$ cat src/rtl/serial_alu_core.sv
// serial_alu_core: bit-serial ALU slave for the mini serial processor.
//
// A request packet {op_2, op_1, op_code} arrives LSB first on spi_mosi after
// a start bit (mosi=1 while nss=0). The ALU result and the flags
// {E, V, C, N, Z} are returned LSB first on spi_miso. A bit-by-bit copy of
// the request is captured, evaluated in one cycle and shifted back out.
//
// Ports:
//   i_clock   in   system clock
//   i_reset   in   asynchronous active-low reset
//   spi_nss   in   slave select, active-low
//   spi_mosi  in   master-out serial data
//   spi_miso  out  slave-out serial data
//   o_busy    out  high in any state other than IDLE
//
// Optional feature: define SERIAL_ALU_MUL_EN to build opcode 10 as an
// unsigned multiply. Without it, no multiplier exists and opcode 10 is
// reported as illegal.
//
// state     | meaning
// ----------+------------------------------------------------------------
// IDLE      | waiting for start bit (nss=0, mosi=1)
// RECEIVING | capturing PACKET_BITS request bits, one per clock
// OPERATE   | one cycle: result and flags registered into response
// READY     | miso=1 (when selected); mosi=0 with nss=0 starts the reply
// SENDING   | shifting RESP_BITS response bits out on miso

module serial_alu_core #(
  parameter int DATA_WIDTH = 8,
  parameter int OP_WIDTH   = 4
) (
  input  logic i_clock,
  input  logic i_reset,
  input  logic spi_nss,
  input  logic spi_mosi,
  output logic spi_miso,
  output logic o_busy
);

  localparam int PACKET_BITS = OP_WIDTH + 2*DATA_WIDTH;
  localparam int RESP_BITS   = DATA_WIDTH + 5;
  localparam int CIN_W       = $clog2(PACKET_BITS);
  localparam int COUT_W      = $clog2(RESP_BITS);
  localparam int SH_W        = $clog2(DATA_WIDTH);
  localparam int MSB         = DATA_WIDTH - 1;

  localparam logic [OP_WIDTH-1:0] OP_ADD  = OP_WIDTH'(0);
  localparam logic [OP_WIDTH-1:0] OP_SUB  = OP_WIDTH'(1);
  localparam logic [OP_WIDTH-1:0] OP_AND  = OP_WIDTH'(2);
  localparam logic [OP_WIDTH-1:0] OP_OR   = OP_WIDTH'(3);
  localparam logic [OP_WIDTH-1:0] OP_XOR  = OP_WIDTH'(4);
  localparam logic [OP_WIDTH-1:0] OP_SLL  = OP_WIDTH'(5);
  localparam logic [OP_WIDTH-1:0] OP_SRL  = OP_WIDTH'(6);
  localparam logic [OP_WIDTH-1:0] OP_SRA  = OP_WIDTH'(7);
  localparam logic [OP_WIDTH-1:0] OP_SLT  = OP_WIDTH'(8);
  localparam logic [OP_WIDTH-1:0] OP_SLTU = OP_WIDTH'(9);
`ifdef SERIAL_ALU_MUL_EN
  localparam logic [OP_WIDTH-1:0] OP_MUL  = OP_WIDTH'(10);
`endif

  typedef enum logic [2:0] {
    IDLE,
    RECEIVING,
    OPERATE,
    READY,
    SENDING
  } state_t;

  state_t state, state_next;

  logic [CIN_W-1:0]       counter_in;
  logic [COUT_W-1:0]      counter_out;
  logic [PACKET_BITS-1:0] req;
  logic [RESP_BITS-1:0]   resp;

  logic last_in;
  logic last_out;

  assign last_in  = (counter_in  == CIN_W'(PACKET_BITS - 1));
  assign last_out = (counter_out == COUT_W'(RESP_BITS - 1));

  // Request field split
  logic [OP_WIDTH-1:0]   op_code;
  logic [DATA_WIDTH-1:0] op_1;
  logic [DATA_WIDTH-1:0] op_2;
  logic [SH_W-1:0]       shamt;

  assign op_code = req[OP_WIDTH-1:0];
  assign op_1    = req[OP_WIDTH +: DATA_WIDTH];
  assign op_2    = req[OP_WIDTH+DATA_WIDTH +: DATA_WIDTH];
  assign shamt   = op_2[SH_W-1:0];

  // Widened by one bit so the top bit is the carry (ADD) or borrow (SUB).
  logic [DATA_WIDTH:0] sum;
  logic [DATA_WIDTH:0] diff;

  assign sum  = {1'b0, op_1} + {1'b0, op_2};
  assign diff = {1'b0, op_1} - {1'b0, op_2};

`ifdef SERIAL_ALU_MUL_EN
  logic [2*DATA_WIDTH-1:0] prod;
  assign prod = op_1 * op_2;
`endif

  logic [DATA_WIDTH-1:0] result;
  logic flag_z, flag_n, flag_c, flag_v, flag_e;

  always_comb begin
    result = '0;
    flag_c = 1'b0;
    flag_v = 1'b0;
    flag_e = 1'b0;
    case (op_code)
      OP_ADD: begin
        result = sum[MSB:0];
        flag_c = sum[DATA_WIDTH];
        flag_v = (op_1[MSB] == op_2[MSB]) && (sum[MSB] != op_1[MSB]);
      end
      OP_SUB: begin
        result = diff[MSB:0];
        flag_c = diff[DATA_WIDTH];
        flag_v = (op_1[MSB] != op_2[MSB]) && (diff[MSB] != op_1[MSB]);
      end
      OP_AND:  result = op_1 & op_2;
      OP_OR:   result = op_1 | op_2;
      OP_XOR:  result = op_1 ^ op_2;
      OP_SLL:  result = op_1 << shamt;
      OP_SRL:  result = op_1 >> shamt;
      OP_SRA:  result = $unsigned($signed(op_1) >>> shamt);
      OP_SLT:  result = {{(DATA_WIDTH-1){1'b0}}, ($signed(op_1) < $signed(op_2))};
      OP_SLTU: result = {{(DATA_WIDTH-1){1'b0}}, (op_1 < op_2)};
`ifdef SERIAL_ALU_MUL_EN
      OP_MUL: begin
        result = prod[MSB:0];
        flag_c = |prod[2*DATA_WIDTH-1:DATA_WIDTH];
      end
`endif
      default: flag_e = 1'b1;
    endcase
    // Illegal opcodes report only E; Z is suppressed even though result is 0.
    flag_z = ~flag_e & (result == '0);
    flag_n = result[MSB];
  end

  // State register
  always_ff @(posedge i_clock or negedge i_reset) begin
    if (!i_reset) begin
      state <= IDLE;
    end else begin
      state <= state_next;
    end
  end

  // Next state and outputs
  always_comb begin
    state_next = state;
    spi_miso   = 1'b0;
    o_busy     = (state != IDLE);
    case (state)
      IDLE: begin
        if (!spi_nss && spi_mosi) state_next = RECEIVING;
      end
      RECEIVING: begin
        if (spi_nss)      state_next = IDLE;
        else if (last_in) state_next = OPERATE;
      end
      OPERATE: begin
        state_next = READY;
      end
      READY: begin
        spi_miso = ~spi_nss;
        if (!spi_nss && !spi_mosi) state_next = SENDING;
      end
      SENDING: begin
        spi_miso = ~spi_nss & resp[counter_out];
        if (spi_nss || last_out) state_next = IDLE;
      end
      default: state_next = IDLE;
    endcase
  end

  // Shift counters and request/response storage
  always_ff @(posedge i_clock or negedge i_reset) begin
    if (!i_reset) begin
      counter_in  <= '0;
      counter_out <= '0;
      req         <= '0;
      resp        <= '0;
    end else begin
      case (state)
        RECEIVING: begin
          if (spi_nss) begin
            counter_in <= '0;
          end else begin
            req[counter_in] <= spi_mosi;
            counter_in      <= last_in ? '0 : counter_in + CIN_W'(1);
          end
        end
        OPERATE: begin
          resp <= {flag_e, flag_v, flag_c, flag_n, flag_z, result};
        end
        SENDING: begin
          counter_out <= (spi_nss || last_out) ? '0 : counter_out + COUT_W'(1);
        end
        default: ;
      endcase
    end
  end

endmodule
$ cat config.mk
export PLATFORM = asap7
export DESIGN_NAME = serial_alu_core
export DESIGN_NICKNAME = d
export VERILOG_FILES = /design/src/rtl/serial_alu_core.sv
export SDC_FILE = /design/constraint.sdc
export NUM_CORES = 1
export LEC_CHECK = 0
export BUFFER_PORTS_ARGS = -buffer_cell BUFx2_ASAP7_75t_R
export CAP_MARGIN = 40
export CELL_PAD_IN_SITES_DETAIL_PLACEMENT = 0
export CELL_PAD_IN_SITES_GLOBAL_PLACEMENT = 1
export CORE_ASPECT_RATIO = 2
export CORE_MARGIN = 1
export CORE_UTILIZATION = 45
export CORNER = TC
export CTS_BUF_LIST = BUFx2_ASAP7_75t_R
export DETAILED_ROUTE_END_ITERATION = 8
export PLACE_DENSITY = 0.8
export SKIP_CTS_REPAIR_TIMING = 1
export SYNTH_ARGS = -nofsm -noshare
export SYNTH_HDL_FRONTEND = slang
export SYNTH_SLANG_ARGS = --single-unit
$ cat constraint.sdc
# times in ps, capacitances in fF
create_clock -name i_clock -period 370 [get_ports i_clock]
set_input_delay 55.5 -clock i_clock [delete_from_list [all_inputs] [get_ports i_clock]]
set_output_delay 55.5 -clock i_clock [all_outputs]
set_load 5 [all_outputs]
Word level (Yosys, flattened, before mapping)
Cells that the tools add are included.

operators by class
  equality and inequality tests = 23
  shift-type cells = 3
  add/sub/neg operators = 4
  mux-type cells = 19
  reductions and logical operators = 15
  bitwise operators = 6
  order comparisons = 5

operator list
  kind                                                                          number
  8-bit case mux with 10 select lines                                           1
  20-bit bitwise mux                                                            1
  4-bit by 3-bit == test with 1-bit output, second input constant               4
  8-bit less-than comparator                                                    2
  3-bit 2-to-1 mux                                                              5
  3-bit case mux with 5 select lines                                            1
  4-bit == test, second input constant                                          3
  5-bit 2-to-1 mux                                                              2
  10-bit OR reduction                                                           1
  8-bit by 8-bit adder with 9-bit output                                        1
  8-bit by 8-bit subtractor with 9-bit output                                   1
  8-bit AND                                                                     1
  4-bit by 2-bit == test with 1-bit output, second input constant               2
  8-bit zero test                                                               1
  8-bit bitwise OR                                                              1
  8-bit by 3-bit << shifter with 8-bit output                                   1
  8-bit by 3-bit right shift with 8-bit output                                  1
  8-bit by 3-bit >>> shifter with 8-bit output                                  1
  8-bit bitwise XOR                                                             1
  3-bit by 2-bit == test with 1-bit output, second input constant               2
  5-bit by 6-bit less-than comparator with 1-bit output, second input constant  1
  2-bit != test, second input constant                                          3
  1-bit case mux with 2 select lines                                            3
  5-bit by 1-bit adder with 5-bit output, second input constant                 1
  24 further kinds                                                              34

word-level totals
  output and inout port bits = 2
  bits of input ports = 4
  logic and storage cells = 80
  flip-flop bits (word level) = 45

Depth between registers and ports, before layout
Gate-level depths: netlist of run 1.

  word-level depth = 5
  mapped depth = 11
  gate-level depth less buffers = 10

Worst setup path before layout of run 1
OpenSTA, ideal clock, no wires.

  kind = reg2reg
  start = register req[13]
  end = register resp[8]
  cell stages (with the launch flop) = 12
  setup slack = -35.8 ps
  path buffers = 1
  clock period less this slack = 405.8 ps
  required time = 347.8 ps
  data arrival time = 383.6 ps
  cells stage by stage = DFFASRHQNx1 -> INVx1 -> BUFx3 -> FAx1 -> MAJx2 -> MAJx2 -> MAJx2 -> OAI21x1 -> XNOR2x2 -> AOI221x1 -> AND4x1 -> AO32x2

between the ends
  longest elaborated chain between the ends = 4

ends and longest elaborated chain
  item                                                                       line  RTL
  start: declaration                                                         73    logic [PACKET_BITS-1:0] req;
  start signal: indexed assignment                                           195   req[counter_in] <= spi_mosi;
  8-bit by 8-bit subtractor with 9-bit output, or another cell as far along  98    assign diff = {1'b0, op_1} - {1'b0, op_2};
  8-bit case mux with 10 select lines *                                      113   case (op_code)
  8-bit zero test *                                                          141   flag_z = ~flag_e & (result == '0);
  1-bit AND *                                                                141
  end signal: assignment                                                     200   resp <= {flag_e, flag_v, flag_c, flag_n, flag_z, result};
  end: declaration                                                           74    logic [RESP_BITS-1:0] resp;

Mark *: on every way between the ends. The rest lies on a longest branch, timed or not.
A chain may end at the register's enable or synchronous reset.

Worst setup path after layout of run 1
  start = register counter_out[0]
  end = output port spi_miso

between the ends
  longest elaborated chain between the ends = 4

ends and longest elaborated chain
  item                                       line  RTL
  start: declaration                         72    logic [COUT_W-1:0] counter_out;
  start signal: assignment                   203   counter_out <= (spi_nss || last_out) ? '0 : counter_out + COUT_W'(1);
  1-bit binary-select mux with 4-bit select  175   spi_miso = ~spi_nss & resp[counter_out];
  1-bit 2-to-1 mux (not written as such)     175
  1-bit AND                                  175
  1-bit case mux with 2 select lines         159   case (state)
  end: declaration                           36    output logic spi_miso,

Every way passes these cells. The select of a mux whose other input is x is not followed.

==> results of run 1 <==
Yosys cell counts, types with 9 or more instances:
master        n  share of area [%]
NAND2x1      48                6.6
AO21x1       45                6.2
DFFASRHQNx1  44                 26
INVx1        40                2.8
AND3x1       35                4.8
OA211x2      32                5.9
OA21x2       31                5.0
NOR2x1       25                3.4
BUFx2        22                2.5
AND2x2       20                2.8
AND4x1       14                2.2
AOI21x1      14                2.6
BUFx3        14                1.9
OR2x2        14                1.9
OR3x1        12                1.7
XNOR2x2      11                2.8
OAI21x1      10                1.8
AO22x1        9                1.9
MAJx2         9                1.9
stage by stage:
| stage | hold slack (ps) | power [mW] | area, µm² | utilization [%] | worst slack [ps] |
|---|---|---|---|---|---|
| 6_report | 23.22 | 0.9249 | 70.84 | 51.39 | -21.90 |
| 5_1_grt | 26.91 | 0.9567 | 70.84 | 51.39 | -32.16 |
| 4_1_cts | 28.75 | 0.9145 | 70.44 | 51.09 | -44.79 |
| 3_5_place_dp | 61.72 | 0.8531 | 69.93 | 50.72 | 1.633 |
| 3_3_place_gp | 60.59 | 0.8468 | 69.93 | 50.72 | 4.401 |
| 2_1_floorplan | 34.34 | 0.7464 | 65.61 | - | -22.81 |
routing by layer:
layer | share of wire (%) | GRT usage [%] | vias up
M3 | 63 | 25.48 | 250
M7 | 0 | 0 | -
M4 | 4.8 | 1.248 | 67
M6 | 0 | 0 | 0
M2 | 26 | 15.23 | 2846
M5 | 6.3 | 4.603 | 0
M1 | - | - | 1910
registers in the layout, indices dropped and copies added (netlist names):
signal       count
counter_in       5
counter_out      4
req             20
resp            12
state            3
worst max path at each step:
stage / endpoint / cells past startpoint
final: spi_miso / 8
after CTS: spi_miso / 7
after global placement: resp[8] / 10
after detailed placement: resp[8] / 10
after global routing: spi_miso / 8
after floorplan: resp[8] / 11
critical path, delay by kind of cell (launching register included):
kind / cells / cell delay, ps
compound gates: 4 / 122
flops: 1 / 68
buf+inv: 2 / 44
simple gates: 2 / 39
final cells by class:
class	instances	area [µm²]	area share, %
clock buffer	5	0.3645	0.5145
tap	122	3.558	5.022
tie	44	1.925	2.717
multi-input combinational	382	40.69	57.44
clock inverter	2	0.1458	0.2058
timing repair buffer	59	5.336	7.532
sequential	44	16.68	23.54
inverter	46	2.143	3.025
where the power goes:
group          switching [mW]  internal [mW]  total, mW
Sequential             0.0544          0.187      0.242
Clock                  0.0473         0.0159     0.0632
Combinational           0.331          0.289      0.620
logic make-up (layout without fill, tap and decap cells):
kind of cell             count (synthesis)  count (layout)  share of synthesized area (%)
AO/OA/AOI/OAI                          174             174                          31.48
XOR/XNOR                                17              17                          4.357
other                                    1              44                        0.06879
buffers and inverters                   91             112                          9.723
flip-flops                              44              44                          26.23
adder cells (fa/ha/maj)                 11              11                          2.499
AND/OR/NAND/NOR                        180             180                          25.64
==> results.py, run 1 <==
metrics = {
    "run_status": {
        "status": "finished, violations left",
        "violations": "negative setup slack",
    },
    "place": {
        "dp.cells": 694,
        "hpwlAfterDp_mm": 1.314,
        "io_buffers": 5,
        "gp_congestion": 0.6384,
    },
    "die": {
        "dieHeight_um": 18.81,
        "fp-row-count": 61,
        "initial_utilization_pct": 46.12,
        "die_w_um": 10.41,
        "dieArea_um2": 195.7,
        "ios": 6,
        "core_area_um2": 137.9,
    },
    "critical_path": {
        "path_class": "flip-flop to output port",
        "r2r_cells": 10,
        "worst_path_max_delay_cell": "DFFASRHQNx1",
        "crit_start": "counter_out[0]",
        "crit_required_ps": 315,
        "slowest_delay_ps": 68,
        "regToRegSetupSlack_ps": -4,
        "startpoint_type": "flip-flop",
        "timing.rr.start": "req[12]",
        "rr_endpoint": "resp[8]",
        "worstPathMaxFanout": 9,
        "endpoint_kind": "output port",
        "worstPathCellList": "BUFx6f -> NAND2x1 -> OA211x2 -> OR3x1 -> OA211x2 -> OA21x2 -> OA21x2 -> BUFx6f",
        "cp.arrival_ps": 336,
    },
    "clock_network": {
        "cts.sink_count": 44,
        "cts_made_buffers": 5,
        "ctsLongestPathBuffers": 2,
        "clkTransAtPathRegs_ps": 44,
        "cts_tree": "built",
        "htreeDepth": 2,
        "cts-root-buf": "BUFx2",
        "insertion_delay_ps": 59,
    },
    "run": {
        "cap_violations": 0,
    },
    "sta": {
        "skew_ps": 7.004,
        "setup_ws_ps": -21.90,
        "min_period_ps": 391.9,
        "max_clock_freq_ghz": 2.552,
        "fin_crit_sh_pct": 105.9,
        "setup_tns_ps": -25.95,
        "hold_viol_final": 0,
        "setup_viol": 2,
        "rsz0062_at_grt": "true",
        "relSlewSlack_pct": 35.13,
        "worst_slew_pin_slew_ps": 207.6,
        "slew_viol_final": 0,
    },
    "global_routing": {
        "grt_pass1_wl_mm": 2.424,
        "first_global_vias": 4748,
        "grtUsageTotal_pct": 9.824,
        "overflow": 0,
        "grt_max_degree": 45,
    },
    "yosys": {
        "synthArstFlopShare_pct": 100.0,
        "synth_seq_cells": 44,
        "yosys_most_used_dff": "DFFASRHQNx1",
        "synth_cells": 518,
        "syn_area_per_cell_um2": 0.1227,
        "synth_warnings": 1,
        "synth_area_um2": 63.58,
        "synth.distinct_cells": 43,
        "ys_seq_area_share_pct": 26.23,
    },
    "routing": {
        "antenna_left": 0,
        "via_per_inst": 7.206,
        "wl_per_cell_um": 2.263,
        "m2_length_um": 415,
        "finalWirelength_mm": 1.593,
        "vias": 5073,
        "drt_iter0_drc": 100,
        "wl_m4_um": 76,
        "wl_m3_um": 999,
        "post-route-drc-count": 0,
        "dr.pass1.iters": 4,
    },
    "power": {
        "p_leak_nw": 63.07,
        "ir_worst_vdd_uv": 5181,
        "power.density_nw_per_um2": 13060,
    },
    "finish": {
        "final_common_cell": "BUFx3",
        "num-fill-cells": 811,
        "final_cell_mix": "BUFx3 (51), NAND2x1 (48), AO21x1 (45), DFFASRHQNx1 (44), TIEHIx1 (44)",
        "drive_gt1_share_pct": 35.22,
        "synthToLayoutAreaGrowth_pct": 11.42,
        "layout.nets": 588,
        "antennaDiodeCount": 0,
        "final_cell_count_no_fill": 704,
    },
    "min_path": {
        "min_path_type": "primary input to async pin",
    },
}
Power figures use the tool's default switching activity.
==> inputs of run 2 (changes only) <==
ABC_AREA = 1   (was unset)
PLACE_DENSITY = 0.81   (was 0.8)
==> run 2 against run 1 <==
The flow still finishes with violations (negative setup slack). Total power shrank 9.7%. Clock power grew 7.0%. Count of clock-buffer cells in the layout is the same. Synthesized cell count grew 11%. Flip-flop and latch count is the same. Highest routed layer unchanged.
==> results.py, run 2 <==
metrics = {
    "finish": {
        "layout.nets": 642,
        "drive_gt1_share_pct": 19.62,
        "seqCellArea_um2": 16.68,
        "max_flop_register": "req",
        "reg_top3": "req: 20 flops, resp: 12 flops, counter_in: 5 flops",
        "num-fill-cells": 855,
        "antennaDiodeCount": 0,
        "largest_register_ffs": 20,
        "final_cell_mix": "NOR2x1 (84), NAND2x1 (66), AO21x1 (58), INVx1 (54)",
        "synthToLayoutAreaGrowth_pct": 10.60,
        "multiInputGateArea_um2": 45.24,
        "final_common_cell": "NOR2x1",
    },
    "sta": {
        "rsz0062_at_grt": "true",
        "slew_viol_final": 0,
        "worst_slew_pin_slew_ps": 211.1,
        "relSlewSlack_pct": 34.03,
        "fin_hold_ws_ps": 28.39,
        "fin_crit_sh_pct": 105.5,
        "max_clock_freq_ghz": 2.561,
        "hold_viol_final": 0,
        "skew_ps": 5.632,
        "setup_ws_ps": -20.47,
        "min_period_ps": 390.5,
        "setup_viol": 1,
    },
    "die": {
        "initial_utilization_pct": 46.23,
        "dieArea_um2": 206.0,
        "ios": 6,
        "core_area_um2": 146.0,
        "die_w_um": 10.66,
        "fp-row-count": 63,
        "dieHeight_um": 19.32,
    },
    "yosys": {
        "synth_area_um2": 67.52,
        "synth_warnings": 1,
        "synth_most_common_cell": "NOR2x1",
        "synth_cells": 575,
        "synthArstFlopShare_pct": 100.0,
        "synth_top_area_share_pct": 24.70,
        "ys_seq_area_share_pct": 24.70,
        "netlist_top_cells_area": "DFFASRHQNx1 (25%), NOR2x1 (11%), NAND2x1 (8.6%)",
        "synth_seq_cells": 44,
        "syn_area_per_cell_um2": 0.1174,
        "yosysTopAreaCell": "DFFASRHQNx1",
        "synthTopCellsByCount": "NOR2x1 (84), NAND2x1 (66), AO21x1 (58)",
        "synth.distinct_cells": 39,
        "yosys_most_used_dff": "DFFASRHQNx1",
    },
    "power": {
        "p_leak_nw": 62.56,
        "power.density_nw_per_um2": 11180,
        "p_comb_share_pct": 67.1,
        "clock_power_share_pct": 8.1,
        "ir_worst_vdd_uv": 5023,
        "cell_internal_pwr_mw": 0.4048,
        "seqPwrFrac_pct": 24.8,
        "p_switching_mw": 0.4301,
        "p_sw_share_pct": 51.51,
        "finalPower_mw": 0.8349,
    },
    "run_status": {
        "status": "finished, violations left",
        "violations": "negative setup slack",
    },
    "global_routing": {
        "overflow": 0,
        "grt_pass1_wl_mm": 2.440,
        "first_global_vias": 4721,
        "grt_max_degree": 45,
        "grtUsageTotal_pct": 9.769,
    },
    "critical_path": {
        "worstPathMaxFanout": 7,
        "crit_end": "spi_miso",
        "endpoint_kind": "output port",
        "cp.arrival_ps": 335,
        "path_class": "flip-flop to output port",
        "r2r_cells": 11,
        "rr_endpoint": "resp[6]",
        "crit_start": "counter_out[0]",
        "startpoint_type": "flip-flop",
        "crit_required_ps": 315,
        "timing.rr.start": "req[13]",
        "regToRegSetupSlack_ps": 27,
    },
    "routing": {
        "finalWirelength_mm": 1.573,
        "drt_iter0_drc": 52,
        "m2_length_um": 419,
        "wl_per_cell_um": 2.062,
        "wl_m3_mm": 1.016,
        "dr.pass1.iters": 3,
        "antenna_left": 0,
        "highest_layer": "M5",
        "post-route-drc-count": 0,
        "via_per_inst": 6.443,
        "wl_m4_um": 46,
        "vias": 4916,
    },
    "clock_network": {
        "htreeDepth": 2,
        "cts.sink_count": 44,
        "clkTransAtPathRegs_ps": 45,
        "cts_tree": "built",
        "cts_made_buffers": 5,
        "cts-root-buf": "BUFx2",
        "ctsLongestPathBuffers": 2,
        "insertion_delay_ps": 60,
    },
    "place": {
        "gp_congestion": 0.6181,
        "hpwlAfterDp_mm": 1.365,
        "io_buffers": 5,
    },
    "run": {
        "cap_violations": 0,
    },
    "min_path": {
        "min_path_type": "primary input to async pin",
    },
}
[run 2: cell count changes after synthesis, moves of 16 or more]
cell / change
NOR2x1: +59
OA211x2: -31
OAI21x1: +30
AOI21x1: +21
OA21x2: -20
NAND2x1: +18
NAND3x1: +17
INVx1: +16
[run 2: power by group through the flow]
| stage | combinational, mW | clock [mW] | sequential (mW) |
|---|---|---|---|
| after floorplan | 0.478 | 0 | 0.202 |
| after global placement | 0.549 | 0 | 0.212 |
| after detailed placement | 0.552 | 0 | 0.213 |
| after CTS | 0.554 | 0.0698 | 0.208 |
| after global routing | 0.584 | 0.0737 | 0.210 |
| final | 0.560 | 0.0676 | 0.207 |
[run 2: cell families (layout without fill, tap and decap cells)]
kind of cell / Yosys count / after routing / share of synthesized area [%]
compound gates: 165 / 165 / 26.58
other cells: 1 / 44 / 0.06478
buf+inv: 95 / 114 / 8.249
simple gates: 255 / 255 / 36.75
flops: 44 / 44 / 24.70
fa+ha+maj: 3 / 3 / 0.7990
xor+xnor: 12 / 12 / 2.850
[run 2: layout make-up]
type                       count  area share, %
tie                           44          2.577
clock inverter                 3         0.3124
clock buffer                   5         0.4881
tap                          126          4.920
inverter                      69          4.451
sequential                    44          22.33
multi-input combinational    435          60.58
timing repair buffer          37          4.334
[run 2: worst min-delay path by stage]
stage	depth (start not counted)	slack (ps)	endpoint	from
after floorplan	0	34	counter_in[0]	i_reset
after global placement	1	60	resp[10]	resp[10]
after detailed placement	1	60	resp[10]	resp[10]
after CTS	3	29	state[1]	spi_nss
after global routing	3	30	state[1]	spi_nss
final	1	28	resp[6]	i_reset
[run 2: routing by layer]
metal	GRT usage, %	up-vias
M7	0	-
M6	0	0
M5	4.435	0
M4	1.136	39
M3	26.15	169
M2	14.40	2740
M1	-	1968
[run 2: metrics by stage]
| step | worst slack, ps | TNS [ps] | util (%) | std cells | area (µm²) |
|---|---|---|---|---|---|
| after global routing | -33.33 | -33.33 | 51.13 | 763 | 74.68 |
| final | -20.47 | -20.47 | 51.13 | 763 | 74.68 |
| after CTS | -35.89 | -35.89 | 50.91 | 760 | 74.36 |
| after detailed placement | 33.29 | 0 | 50.50 | 752 | 73.76 |
| after floorplan | 17.19 | 0 | - | 618 | 69.40 |
| after global placement | 35.11 | 0 | 50.50 | 752 | 73.76 |
[run 2: critical path: stages, from the launching register on]
cell,delay [ps]
DFFASRHQNx1,87
BUFx3,36
NOR2x1,15
AO22x2,29
OA211x2,31
AO21x1,24
AO22x1,26
BUFx3,24
==> inputs of run 3 (changes only) <==
--- a/constraint.sdc
+++ b/constraint.sdc
@@ -4,2 +4,2 @@
 set_output_delay 55.5 -clock i_clock [all_outputs]
-set_load 5 [all_outputs]
+set_load 10 [all_outputs]
==> run 3 against run 2 <==
The run still ends with negative setup slack unresolved. Non-clock buffer count fell by 2. Cell count decreased by 0.26%. Flip-flop and latch count is the same. First-iteration DRC count shrank 23%. Fmax rose by 1.5%. Register-to-register slack got worse by 9 ps. Clock power down 0.9%. Clock skew increased by 1.6 ps. Largest power group unchanged.
==> results.py, run 3 (same netlist as run 2, synthesis figures left out) <==
metrics = {
    "sta": {
        "rsz0062_at_grt": "true",
        "fin_hold_ws_ps": 22.87,
        "slew_viol_final": 0,
        "max_clock_freq_ghz": 2.600,
        "fin_crit_sh_pct": 103.9,
        "hold_viol_final": 0,
        "skew_ps": 7.267,
        "setup_viol": 1,
        "relSlewSlack_pct": 28.64,
        "worst_slew_pin_slew_ps": 228.3,
        "min_period_ps": 384.6,
        "setup_tns_ps": -14.57,
        "setup_ws_ps": -14.57,
    },
    "die": {
        "dieArea_um2": 206.0,
        "core_area_um2": 146.0,
        "ios": 6,
        "dieHeight_um": 19.32,
        "fp-row-count": 63,
        "die_w_um": 10.66,
        "initial_utilization_pct": 46.23,
    },
    "critical_path": {
        "cp_top_family": "compound AO/OA/AOI/OAI gates",
        "regToRegSetupSlack_ps": 17,
        "path_buf_inv": 3,
        "rr_endpoint": "resp[8]",
        "endpoint_kind": "output port",
        "worst_path_max_delay_cell": "DFFASRHQNx1",
        "crit_required_ps": 315,
        "worstPathCellList": "BUFx3 -> BUFx6f -> NOR2x2 -> AO22x2 -> OA211x2 -> AO21x1 -> AO22x2 -> BUFx6f",
        "timing.rr.start": "req[6]",
        "critical_path_depth": 8,
        "worstPathMaxFanout": 4,
        "startpoint_type": "flip-flop",
        "crit_start": "counter_out[1]",
        "r2r_cells": 10,
        "slowest_delay_ps": 73,
        "cp.arrival_ps": 329,
        "path_class": "flip-flop to output port",
    },
    "finish": {
        "max_flop_register": "req",
        "final_common_cell": "NOR2x1",
        "reg_top3": "req: 20 flops, resp: 12 flops, counter_in: 5 flops",
        "final_cell_mix": "NOR2x1 (83), NAND2x1 (66), AO21x1 (58), INVx1 (55)",
        "drive_gt1_share_pct": 19.53,
        "largest_register_ffs": 20,
        "num-fill-cells": 814,
        "layout.nets": 640,
        "antennaDiodeCount": 0,
        "synthToLayoutAreaGrowth_pct": 10.65,
    },
    "clock_network": {
        "insertion_delay_ps": 60,
        "cts.sink_count": 44,
        "ctsLongestPathBuffers": 2,
        "cts-root-buf": "BUFx2",
        "cts_made_buffers": 5,
        "htreeDepth": 2,
        "clkTransAtPathRegs_ps": 46,
        "cts_tree": "built",
    },
    "run": {
        "cap_violations": 0,
    },
    "place": {
        "gp_congestion": 0.6494,
        "io_buffers": 5,
        "hpwlAfterDp_mm": 1.433,
        "post-place-ws_ps": 24.04,
    },
    "routing": {
        "finalWirelength_mm": 1.634,
        "post-route-drc-count": 0,
        "dr.pass1.iters": 4,
        "wl_per_cell_um": 2.147,
        "drt_iter0_drc": 40,
        "antenna_left": 0,
        "vias": 4960,
        "via_per_inst": 6.518,
    },
    "global_routing": {
        "grtUsageTotal_pct": 9.996,
        "grt_max_degree": 45,
        "overflow": 0,
        "grt_pass1_wl_mm": 2.481,
        "first_global_vias": 4879,
    },
    "run_status": {
        "violations": "negative setup slack",
        "status": "finished, violations left",
    },
    "power": {
        "power.density_nw_per_um2": 11280,
        "ir_worst_vdd_uv": 4238,
        "finalPower_mw": 0.8428,
        "p_leak_nw": 62.82,
    },
    "min_path": {
        "min_path_type": "primary input to async pin",
    },
}
## run 3: cell count changes in the layout (fill, tap and decap cells not counted), sizes merged
cell / delta
BUF: -2
## run 3: layout make-up
cell class | instances | area [µm²] | area share [%]
inverter | 69 | 3.339 | 4.469
tie | 44 | 1.925 | 2.576
clock buffer | 5 | 0.3645 | 0.4879
tap | 126 | 3.674 | 4.918
sequential | 44 | 16.68 | 22.33
timing repair buffer | 35 | 3.178 | 4.254
clock inverter | 3 | 0.2333 | 0.3123
multi-input combinational | 435 | 45.31 | 60.66
## run 3: stage by stage
stage	area, µm²	util, %	cells
3_5_place_dp	73.67	50.44	751
5_1_grt	74.71	51.15	761
6_report	74.71	51.15	761
4_1_cts	74.27	50.85	759
2_1_floorplan	69.40	-	618
3_3_place_gp	73.67	50.44	751
## run 3: how the worst max path moves through the flow
| stage | endpoint | slack [ps] |
|---|---|---|
| floorplan | resp[11] | 17 |
| global placement | spi_miso | 29 |
| detailed placement | resp[8] | 24 |
| CTS | spi_miso | -46 |
| global route | spi_miso | -26 |
| finish | spi_miso | -15 |
## run 3: worst register-to-register path, stage delays in order, from the launching register on
cell	delay (ps)
DFFASRHQNx1	104
NOR2x1	45
INVx1	29
AOI21x1	25
NAND2x1	20
OAI21x1	24
OAI21x1	25
NOR2x2	14
NOR2x1	19
NAND3x1	15
OAI21x1	14
## run 3: report_power, final
group          internal, mW  total [mW]  leakage [nW]  switching [mW]
Combinational         0.215       0.568          54.5           0.352
Sequential            0.171       0.208          7.69          0.0369
Clock                0.0174      0.0670         0.597          0.0496
Total                 0.404       0.843          62.8           0.439
## run 3: routing by layer
layer | up-vias | global-route usage [%] | wire, µm
M4 | 55 | 1.116 | 43
M2 | 2758 | 13.47 | 420
M1 | 1963 | - | -
M3 | 184 | 26.85 | 1035
M6 | 0 | 0 | 0
M7 | - | 0 | 0
M5 | 0 | 5.833 | 135
